`config.mk`:
```
export PLATFORM = asap7
export DESIGN_NAME = keypad_emulator
export DESIGN_NICKNAME = d
export VERILOG_FILES = /design/src/rtl/keypad_emulator.sv
export SDC_FILE = /design/constraint.sdc
export NUM_CORES = 1
export LEC_CHECK = 0
export ABC_CLOCK_PERIOD_IN_PS = 300
export BUFFER_PORTS_ARGS = -buffer_cell BUFx2_ASAP7_75t_R
export CORE_MARGIN = 0.75
export CORE_UTILIZATION = 55
export CORNER = BC
export DETAILED_ROUTE_END_ITERATION = 6
export PLACE_DENSITY = 0.76
export SLEW_MARGIN = 20
export SYNTH_ARGS = -nofsm -noshare
export SYNTH_HDL_FRONTEND = slang
export SYNTH_SLANG_ARGS = --single-unit
```
`constraint.sdc`:
```
# times in ps, capacitances in fF
create_clock -name clk -period 300 [get_ports clk]
set_clock_uncertainty 20 [all_clocks]
set_input_delay 15 -clock clk [delete_from_list [all_inputs] [get_ports clk]]
set_output_delay 15 -clock clk [all_outputs]
set_load 1 [all_outputs]
```
`src/rtl/keypad_emulator.sv`:
```
// -----------------------------------------------------------------------------
// keypad_emulator
//
// Purpose:
//   Emulates one key of a 4x4 matrix keypad so a column-scanning keypad decoder
//   can be exercised without a physical keypad. A key code is accepted over a
//   valid/ready handshake. The emulator then closes the contact, optionally with
//   a bounce phase, holds it closed and then releases it. It reports completion
//   with a one-cycle done pulse. While the contact is closed, the key's row is
//   pulled low whenever the decoder drives that key's column low.
//
// Key map (row, col), C1..C4 from left to right:
//   R1: 1 2 3 A   R2: 4 5 6 B   R3: 7 8 9 C   R4: 0 F E D
//   Bit mapping: row[3]=R1 .. row[0]=R4, col[3]=C1 .. col[0]=C4.
//
// Ports:
//   clk        in   1  system clock
//   rst        in   1  asynchronous, active-low reset
//   key_valid  in   1  key_code is valid
//   key_code   in   4  hex key value to press
//   key_ready  out  1  high only in IDLE; a transfer happens on key_valid && key_ready
//   cancel     in   1  abort the current press (ignored in IDLE and RELEASE)
//   col        in   4  active-low column drive from the decoder
//   row        out  4  active-low row response, 4'b1111 when idle
//   pressed    out  1  current contact state (1 = closed)
//   busy       out  1  inverse of key_ready
//   done       out  1  one-cycle pulse on the first IDLE cycle after RELEASE
// -----------------------------------------------------------------------------
module keypad_emulator #(
  parameter int CNT_W          = 27,
  parameter int BOUNCE_CYCLES  = 64,
  parameter int BOUNCE_TOGGLE  = 4,
  parameter int HOLD_CYCLES    = 500000,
  parameter int RELEASE_CYCLES = 500000
) (
  input  logic       clk,
  input  logic       rst,
  input  logic       key_valid,
  input  logic [3:0] key_code,
  output logic       key_ready,
  input  logic       cancel,
  input  logic [3:0] col,
  output logic [3:0] row,
  output logic       pressed,
  output logic       busy,
  output logic       done
);

  typedef enum logic [1:0] {
    IDLE    = 2'd0,
    BOUNCE  = 2'd1,
    HOLD    = 2'd2,
    RELEASE = 2'd3
  } state_t;

  // Terminal counter values: a phase of N cycles ends when cnt reaches N-1.
  localparam bit               HAS_BOUNCE   = (BOUNCE_CYCLES > 0);
  localparam logic [CNT_W-1:0] BOUNCE_LAST  = CNT_W'(HAS_BOUNCE ? BOUNCE_CYCLES - 1 : 0);
  localparam logic [CNT_W-1:0] TOGGLE_LAST  = CNT_W'(BOUNCE_TOGGLE - 1);
  localparam logic [CNT_W-1:0] HOLD_LAST    = CNT_W'(HOLD_CYCLES - 1);
  localparam logic [CNT_W-1:0] RELEASE_LAST = CNT_W'(RELEASE_CYCLES - 1);

  // Target of key code 0 (R4, C1); the reset value of the stored key.
  localparam logic [3:0] ROW_OF_KEY0 = 4'b0001;
  localparam logic [3:0] COL_OF_KEY0 = 4'b1000;

  state_t           state_reg, state_next;
  logic [CNT_W-1:0] cnt_reg, cnt_next, cnt_inc;
  // Bounce timing: sub counts cycles within one contact level and phase
  // flips every BOUNCE_TOGGLE cycles. This gives the (cnt / BOUNCE_TOGGLE)
  // parity without needing a divider.
  logic [CNT_W-1:0] sub_reg, sub_next;
  logic             phase_reg, phase_next;
  logic [3:0]       trow_reg, trow_next;   // one-hot target row (bit3 = R1)
  logic [3:0]       tcol_reg, tcol_next;   // one-hot target column (bit3 = C1)
  logic             pressed_next;
  logic [3:0]       row_next;
  logic             done_next;

  // Decode a key code into {one-hot row, one-hot column}.
  function automatic logic [7:0] decode_key(input logic [3:0] k);
    logic [7:0] rc;
    case (k)
      4'h1:    rc = {4'b1000, 4'b1000};
      4'h2:    rc = {4'b1000, 4'b0100};
      4'h3:    rc = {4'b1000, 4'b0010};
      4'hA:    rc = {4'b1000, 4'b0001};
      4'h4:    rc = {4'b0100, 4'b1000};
      4'h5:    rc = {4'b0100, 4'b0100};
      4'h6:    rc = {4'b0100, 4'b0010};
      4'hB:    rc = {4'b0100, 4'b0001};
      4'h7:    rc = {4'b0010, 4'b1000};
      4'h8:    rc = {4'b0010, 4'b0100};
      4'h9:    rc = {4'b0010, 4'b0010};
      4'hC:    rc = {4'b0010, 4'b0001};
      4'h0:    rc = {4'b0001, 4'b1000};
      4'hF:    rc = {4'b0001, 4'b0100};
      4'hE:    rc = {4'b0001, 4'b0010};
      default: rc = {4'b0001, 4'b0001};  // 4'hD
    endcase
    return rc;
  endfunction

  // The counter saturates instead of wrapping.
  assign cnt_inc = (cnt_reg == '1) ? cnt_reg : cnt_reg + 1'b1;

  always_comb begin
    state_next = state_reg;
    cnt_next   = cnt_inc;
    sub_next   = sub_reg;
    phase_next = phase_reg;
    trow_next  = trow_reg;
    tcol_next  = tcol_reg;
    done_next  = 1'b0;

    case (state_reg)
      IDLE: begin
        cnt_next = '0;
        // cancel is deliberately not looked at here: an accept always wins.
        if (key_valid) begin
          {trow_next, tcol_next} = decode_key(key_code);
          sub_next   = '0;
          phase_next = 1'b0;
          state_next = HAS_BOUNCE ? BOUNCE : HOLD;
        end
      end

      BOUNCE: begin
        if (cancel) begin
          state_next = RELEASE;
          cnt_next   = '0;
        end else if (cnt_reg == BOUNCE_LAST) begin
          state_next = HOLD;
          cnt_next   = '0;
        end else if (sub_reg == TOGGLE_LAST) begin
          sub_next   = '0;
          phase_next = ~phase_reg;
        end else begin
          sub_next = sub_reg + 1'b1;
        end
      end

      HOLD: begin
        if (cancel || (cnt_reg == HOLD_LAST)) begin
          state_next = RELEASE;
          cnt_next   = '0;
        end
      end

      default: begin  // RELEASE
        if (cnt_reg == RELEASE_LAST) begin
          state_next = IDLE;
          cnt_next   = '0;
          done_next  = 1'b1;
        end
      end
    endcase

    // The contact level is derived from the next state, so that pressed is
    // already correct on the cycle in which the new state is entered. The
    // bounce phase starts with the contact closed.
    case (state_next)
      BOUNCE:  pressed_next = ~phase_next;
      HOLD:    pressed_next = 1'b1;
      default: pressed_next = 1'b0;
    endcase

    // The row is pulled low when the target column is among the low columns
    // (wired-AND behaviour of a real matrix).
    row_next = (pressed_next && |(~col & tcol_next)) ? ~trow_next : 4'b1111;
  end

  always_ff @(posedge clk or negedge rst) begin
    if (!rst) begin
      state_reg <= IDLE;
      cnt_reg   <= '0;
      sub_reg   <= '0;
      phase_reg <= 1'b0;
      trow_reg  <= ROW_OF_KEY0;
      tcol_reg  <= COL_OF_KEY0;
      pressed   <= 1'b0;
      row       <= 4'b1111;
      done      <= 1'b0;
    end else begin
      state_reg <= state_next;
      cnt_reg   <= cnt_next;
      sub_reg   <= sub_next;
      phase_reg <= phase_next;
      trow_reg  <= trow_next;
      tcol_reg  <= tcol_next;
      pressed   <= pressed_next;
      row       <= row_next;
      done      <= done_next;
    end
  end

  assign key_ready = (state_reg == IDLE);
  assign busy      = ~key_ready;

endmodule

```
# == Yosys cells after proc, flatten, opt, wreduce, memory -nomap -nowiden ==
# Memory sizes are Yosys's and may differ from the RTL's.
# Cells that the tools add are included.
# Widths: inputs -> output; s select.
# word_totals
register_bits,71
mem_bits_ro,128
input_bits,12
output_inout_bits,8
word_cells,66
mem_count,1
# op_classes
add_sub_neg,2
n_eq_ne,11
n_mux,30
bitwise_logic,6
reduce_logical,7
# memory_table
name,words,width,read_ports,rd_ports_with_merged_regs,write_ports,line_no,source
(name not given),16,8,1,0,0,83,case (k)
# ops
cell,count
$mux 27,9
$pmux 27 s3,1
$add 27x1->27 const B,2
$pmux 27 s2,1
$eq 27x19->1 const B,1
$eq 27x2->1 const B,1
$eq 27x27->1 const B,1
$eq 27x6->1 const B,1
$mux 4,5
$mux 2,5
$not 4->4,2
$mux 1,6
$ne 2x2->1 const B,3
$pmux 2 s3,1
$and 4x4->4,1
$eq 2x1->1 const B,2
$eq 2x2->1 const B,2
$pmux 1 s2,2
$reduce_and 4->1,1
$reduce_or 4->1,1
$not 1->1,3
$reduce_or 3->1,1
$logic_not 2->1,1
$reduce_bool 2->1,1
other kinds (2),2

# == Logic depth before layout (Yosys ltp) ==
# Gate-level depths: netlist of run 1.
# depth
word_depth,9
mapped_depth,10

# == Least setup slack after synthesis of run 1 ==
# OpenSTA, ideal clock, no wires.
# synth_path
path_kind,register to register
startpoint,register cnt_reg[11]
endpoint,register cnt_reg[23]
setup_time_ps,14.6
t_arrival_ps,254.9
slack_ps,10.5
path_stages_with_launch,8
period_less_slack_ps,289.5
path_cell_list,DFFASRHQNx1 -> OR5x1 -> OR5x1 -> AO21x1 -> OR4x1 -> OR3x1 -> XOR2x2 -> AND2x2
# synth_between
elab_chain_cells,5
# synth_lines
item,line_no,source
"start, declared",68,"logic [CNT_W-1:0] cnt_reg, cnt_next, cnt_inc;"
"start signal, assigned",186,cnt_reg <= cnt_next;
$add 27x1->27 or $eq 27x27->1 (tied branches),105,assign cnt_inc = (cnt_reg == '1) ? cnt_reg : cnt_reg + 1'b1;
$mux 27,105,
$mux 27,132,end else if (cnt_reg == BOUNCE_LAST) begin
$mux 27,129,if (cancel) begin
$pmux 27 s3 *,116,case (state_reg)
net cnt_next[23],68,
# Mark *: on every way through the listed nets, which the timed path passes. The rest lies on a longest branch.
# A chain may end at the register's enable or synchronous reset.

# == Worst setup path in the final report of run 1 ==
# layout_path
startpoint,register cnt_reg[3]
endpoint,register sub_reg[26]
# layout_between
elab_chain_cells,3
# layout_lines
item,line_no,source
$eq 27x6->1,132,
$ne 2x2->1 (no source line),n/a,
$reduce_and 4->1 (no source line),n/a,
"end signal, assigned",187,sub_reg <= sub_next;
"end, declared",72,"logic [CNT_W-1:0] sub_reg, sub_next;"
# No other way between the ends.

==> results.ini, run 1 <==
[floorplan]
start_util_pct=56.84
die-area_um2=138.4
ios=20
chipWidth_um=11.77
die_y_um=11.77
coreArea_um2=102.0
rows=37

[power_and_ir_drop]
powerDensity_nw_per_um2=10560
power_mw=0.7302
vdd_drop_max_uv=5882
leakage_nw=40.63

[setup_path]
crit_top_cell=OR4x1
crit_fanout=13
cp_slowest_stage_delay_ps=49
critPathKind=flip-flop to flip-flop
ff2ff_path_depth=8
cp-endpoint=sub_reg[26]$_DFFE_PN0P_
r2r-end=sub_reg[26]$_DFFE_PN0P_
required_ps=313
cp_slowest_cell=DFFASRHQNx1
critical_path.endpoint_type=flip-flop
crit_path_start=cnt_reg[3]$_DFF_PN0_
start_kind=flip-flop
cp_cell_sequence=OR4x1, OR4x1, OR3x1, AOI21x1, BUFx3, OR4x1, XOR2x2, AND2x2
rr_startpoint=cnt_reg[3]$_DFF_PN0_
worstPathArrival_ps=303
r2r_slack_ps=10

[placed_design]
port_buffers=19
dp_worst_setup_slack_ps=16.14
gp_congestion=0.5438
dpl_cell_area_um2=65.87
place_hpwl_um=720.8

[cts]
h-tree-depth=3
postCtsSetupBuffers=0
clkSinkCount=71
clk_pin_slew_worst_paths_ps=25
clock_latency_ps=46
cts_tree=built
cts_buffers=9
root_buffer=BUFx2
clockBufferDepth=2

[finish]
final_cell_mix=71 x DFFASRHQNx1, 71 x TIEHIx1, 46 x BUFx2
register_area_um2=26.91
drive_above_1_share_pct=31.81
diodes=0
final_nets=532
multiInputGateArea_um2=28.30
fill_cells=516
synthToLayoutAreaGrowth_pct=19.27
fin_util_pct=67.80
design_area_um2=69.12

[route]
drc=0
wl_mm=1.006
ant_nets=0
avgViaCountPerCell=6.963
wl_per_cell_um=1.679
dr.pass1.iters=5
drtIter0Drc=110
vias=4171

[global_route]
grtUsagem4_pct=2.194
grt_pass1_wl_mm=1.676
gr-max-usage-layer=M2
overflow=0
grt_max_degree=38
grt_use_m3_pct=18.38
grt_usage_pct=9.285
grt_use_m2_pct=22.81
grt_pass1_vias=3730

[synthesis]
synth_cells=391
yosys_warnings=1
synthesis.area_um2=57.96
synth-main-ff-cell=DFFASRHQNx1
synthArstFlopShare_pct=100.0
syn_area_per_cell_um2=0.1482
synth_cell_types=32
yosysSeqAreaShare_pct=46.44
yosys_register_bits=71

[sta]
relSlewSlack_pct=59.96
hold_viol_final=0
period_needed_ps=290.4
tns_ps=0
fmax_mhz=3444
finalSetupViolations=0
final_critical_path_setup_slack_ps=9.605
rsz0062_at_grt=false
drv_slew=0
tightest_slew_ps=128.1
period_share_pct=96.80

[hold_path]
hp-class=input port to asynchronous set/reset pin

[run_status]
status=finished clean

[flow_run]
max_cap_viol_count=0

==> synth_stat cells (12+ instances only) <==
| library cell | number | area (um2) |
|---|---|---|
| DFFASRHQNx1 | 71 | 26.91 |
| AND3x1 | 32 | 2.799 |
| NAND2x1 | 32 | 2.799 |
| INVx1 | 29 | 1.268 |
| OAI21x1 | 25 | 2.916 |
| OR3x1 | 25 | 2.187 |
| OR4x1 | 22 | 2.245 |
| AND2x2 | 21 | 1.837 |
| XOR2x2 | 19 | 3.047 |
| OA211x2 | 15 | 1.750 |
| BUFx2 | 14 | 1.021 |
| OR2x2 | 13 | 1.137 |
| OR5x1 | 12 | 1.400 |
==> stage by stage <==
| stage | cells | hold slack, ps |
|---|---|---|
| after floorplan | 461 | -30.79 |
| after global placement | 566 | 16.87 |
| after detailed placement | 566 | 17.16 |
| after CTS | 599 | 0.7787 |
| after global routing | 599 | 0.7473 |
| final | 599 | 2.811 |
==> worst max-delay path: cells and delay by family, from the launching register on <==
family	cells	cell delay, ps
xor+xnor	1	24
flops	1	49
simple gates	5	121
compound gates	1	35
buf+inv	1	25
==> power by group <==
| part | leakage (nW) | internal, mW | total, mW | switching (mW) |
|---|---|---|---|---|
| Clock | 1.65 | 0.163 | 0.285 | 0.122 |
| Sequential | 8.29 | 0.290 | 0.308 | 0.0182 |
| Combinational | 30.7 | 0.0673 | 0.137 | 0.0699 |
==> metal layers <==
layer  vias to the layer above  wire [um]
M1                        1575          -
M2                        2362        401
M3                         213        510
M4                          21         80
M5                           0         13
M6                           0          0
M7                           -          0
==> logic make-up (layout without fill, tap and decap cells) <==
family	Yosys count	in the layout	synth area share, %
AOI/OAI and AO/OA	65	65	12.73
xor gates and xnor gates	20	20	5.535
buffers and inverters	48	112	4.654
DFF	71	71	46.44
other	1	71	0.07547
and+or+nand+nor	186	186	30.57
==> cell type report <==
class | instances | share of cell area [%]
multi-input cells | 271 | 40.94
flip-flops and latches | 71 | 38.94
repair buffers | 65 | 7.551
tie cells | 71 | 4.493
well taps | 74 | 3.122
clock buffers | 16 | 2.911
inverters | 31 | 2.046
==> worst min-delay path by stage <==
stage	start	end	slack, ps
after detailed placement	tcol_reg[0]$_DFF_PN0_	tcol_reg[0]$_DFF_PN0_	17
after CTS	key_code[3]	trow_reg[0]$_DFF_PN1_	0.8
final	rst	sub_reg[21]$_DFFE_PN0P_	3
after global placement	tcol_reg[0]$_DFF_PN0_	tcol_reg[0]$_DFF_PN0_	17
after floorplan	rst	row[0]$_DFF_PN1_	-31
after global routing	key_valid	tcol_reg[0]$_DFF_PN0_	0.7
==> what timing repair did <==
item,CTS,global route
gates resized for setup,0,0
hold endpoints to repair,48,0
hold buffers,17,0
No activity file was read; power rests on OpenSTA's default activity.
==> inputs of run 2 (changes only) <==
--- a/config.mk
+++ b/config.mk
@@ -5,13 +5,15 @@
 export SDC_FILE = /design/constraint.sdc
 export NUM_CORES = 1
 export LEC_CHECK = 0
-export ABC_CLOCK_PERIOD_IN_PS = 300
+export ABC_CLOCK_PERIOD_IN_PS = 270
 export BUFFER_PORTS_ARGS = -buffer_cell BUFx2_ASAP7_75t_R
 export CORE_MARGIN = 0.75
 export CORE_UTILIZATION = 55
 export CORNER = BC
+export CTS_CLUSTER_SIZE = 40
 export DETAILED_ROUTE_END_ITERATION = 6
 export PLACE_DENSITY = 0.76
+export SKIP_CTS_REPAIR_TIMING = 1
 export SLEW_MARGIN = 20
 export SYNTH_ARGS = -nofsm -noshare
 export SYNTH_HDL_FRONTEND = slang
==> constraint.sdc (replaced) <==
# times in ps, capacitances in fF
create_clock -name clk -period 270 [get_ports clk]
set_clock_uncertainty 20 [all_clocks]
set_input_delay 13.5 -clock clk [delete_from_list [all_inputs] [get_ports clk]]
set_output_delay 13.5 -clock clk [all_outputs]
set_load 1 [all_outputs]
==> run 2 against run 1 <==
The flow now finishes with violations (negative setup slack). Power up 11%. Sequential cell count stayed put. Die area unchanged. Routed wire length up 13%. Sequential share of layout area is 2.5 points lower. Sequential power rose by 9.1%. Design area up 6.9%. Largest power group unchanged. Highest routed layer unchanged.
==> results.ini, run 2 (synthesis gave the netlist of run 1 again) <==
[placed_design]
gp_congestion=0.5928
place_hpwl_um=791.1
dpl_cell_area_um2=68.91
dp.cells=599
dp_worst_setup_slack_ps=-3.604
port_buffers=19

[route]
dr.pass1.iters=4
dr.max_layer_used=M5
wl_m4_um=124
drc=0
ant_nets=0
wl_mm=1.135
wl_per_cell_um=1.730
wl_m2_um=423
avgViaCountPerCell=6.816
vias=4471
wl_m3_um=573
drtIter0Drc=86

[power_and_ir_drop]
power_mw=0.8076
vdd_drop_max_uv=6627
netSwitchingFraction_pct=30.11
p_int_mw=0.5644
leakage_nw=48.01
p_comb_share_pct=22.7
p_sw_mw=0.2431
pwr-share-clk_pct=35.7
powerDensity_nw_per_um2=10930
sequentialPowerShare_pct=41.6

[sta]
period_share_pct=101.0
finalSetupViolations=3
fmax_mhz=3666
hold_viol_final=0
final_critical_path_setup_slack_ps=-2.765
tightest_slew_ps=69.54
rsz0062_at_grt=true
period_needed_ps=272.8
relSlewSlack_pct=78.27
drv_slew=0

[cts]
clk_pin_slew_worst_paths_ps=26
clockBufferDepth=2
clock_latency_ps=47
root_buffer=BUFx2
h-tree-depth=3
cts_tree=built
cts_buffers=9
clkSinkCount=71

[run_status]
violations=negative setup slack
status=finished, violations left

[setup_path]
worst-path-buf-inv=0
crit_fanout=3
start_kind=flip-flop
crit_top_cell=OR4x1
cp_slowest_stage_delay_ps=54
crit_path_start=cnt_reg[9]$_DFF_PN0_
rr_startpoint=cnt_reg[9]$_DFF_PN0_
worstSetupPathDepth=7
critPathKind=flip-flop to flip-flop
cp_slowest_cell=DFFASRHQNx1
ff2ff_path_depth=7
cp_cell_sequence=OR4x1, OR5x1, AO21x2, OR4x1, OR3x1, XOR2x2, AND2x2
r2r_slack_ps=-3
worstPathArrival_ps=286
r2r-end=cnt_reg[23]$_DFF_PN0_
critical_path.endpoint_type=flip-flop
cp-endpoint=cnt_reg[23]$_DFF_PN0_
path_delay_family=simple AND/OR/NAND/NOR gates
required_ps=283

[finish]
drive_above_1_share_pct=38.83
final_nets=589
final_cell_mix=75 x BUFx3, 71 x DFFASRHQNx1, 71 x TIEHIx1
instances_no_fill=656
mostFrequentLayoutCell=BUFx3
register_area_um2=26.91
multiInputGateArea_um2=28.33
diodes=0
fill_cells=536
design_area_um2=73.92
synthToLayoutAreaGrowth_pct=27.55

[global_route]
grt_pass1_vias=3961
grt_usage_pct=9.976
overflow=0
grt_max_degree=24
grt_pass1_wl_mm=1.805

[floorplan]
ios=20
chipWidth_um=11.77
start_util_pct=56.84
die-area_um2=138.4
rows=37
die_y_um=11.77
coreArea_um2=102.0

[hold_path]
hp-class=input port to flip-flop

[flow_run]
max_cap_viol_count=0

## run 2: layout make-up
class	instances	area share, %
tap	74	2.919
sequential	71	36.41
multi-input combinational	271	38.32
tie	71	4.201
inverter	31	1.913
clock inverter	1	0.09862
clock buffer	15	2.327
timing repair buffer	122	13.81
## run 2: power groups by stage
stage                     Combinational (mW)  Clock (mW)  Sequential, mW
after floorplan                       0.0954           0           0.359
final                                  0.183       0.288           0.336
after CTS                              0.167       0.291           0.336
after detailed placement               0.166           0           0.346
after global placement                 0.165           0           0.346
after global routing                   0.190       0.301           0.337
## run 2: metrics by stage
step	hold WS, ps	TNS (ps)	utilization [%]
final	1.238	-5.364	72.50
after floorplan	-32.29	-46.91	-
after detailed placement	9.175	-7.534	67.58
after global placement	9.013	-2.838	67.58
after CTS	-43.98	-61.78	69.34
after global routing	0.08949	-73.86	72.50
## run 2: how the worst min path moves through the flow
| stage | start | to | slack (ps) | depth (start not counted) |
|---|---|---|---|---|
| floorplan | rst | row[0]$_DFF_PN1_ | -32 | 0 |
| global placement | rst | sub_reg[10]$_DFFE_PN0P_ | 9 | 1 |
| detailed placement | rst | sub_reg[10]$_DFFE_PN0P_ | 9 | 1 |
| CTS | rst | sub_reg[10]$_DFFE_PN0P_ | -44 | 1 |
| global route | key_code[1] | trow_reg[1]$_DFF_PN0_ | 0.09 | 5 |
| finish | key_code[1] | trow_reg[1]$_DFF_PN0_ | 1 | 5 |
## run 2: worst reg2reg max path, stage by stage, from the launching register on
cell and delay (ps):
DFFASRHQNx1 54, OR4x1 31, OR5x1 41, AO21x2 23
OR4x1 29, OR3x1 24, XOR2x2 25, AND2x2 14
## run 2: routing by layer
metal	vias to the layer above	global-route usage [%]
M3	307	20.02
M7	-	0
M6	0	0
M1	1689	-
M5	0	2.335
M4	18	2.720
M2	2457	23.96
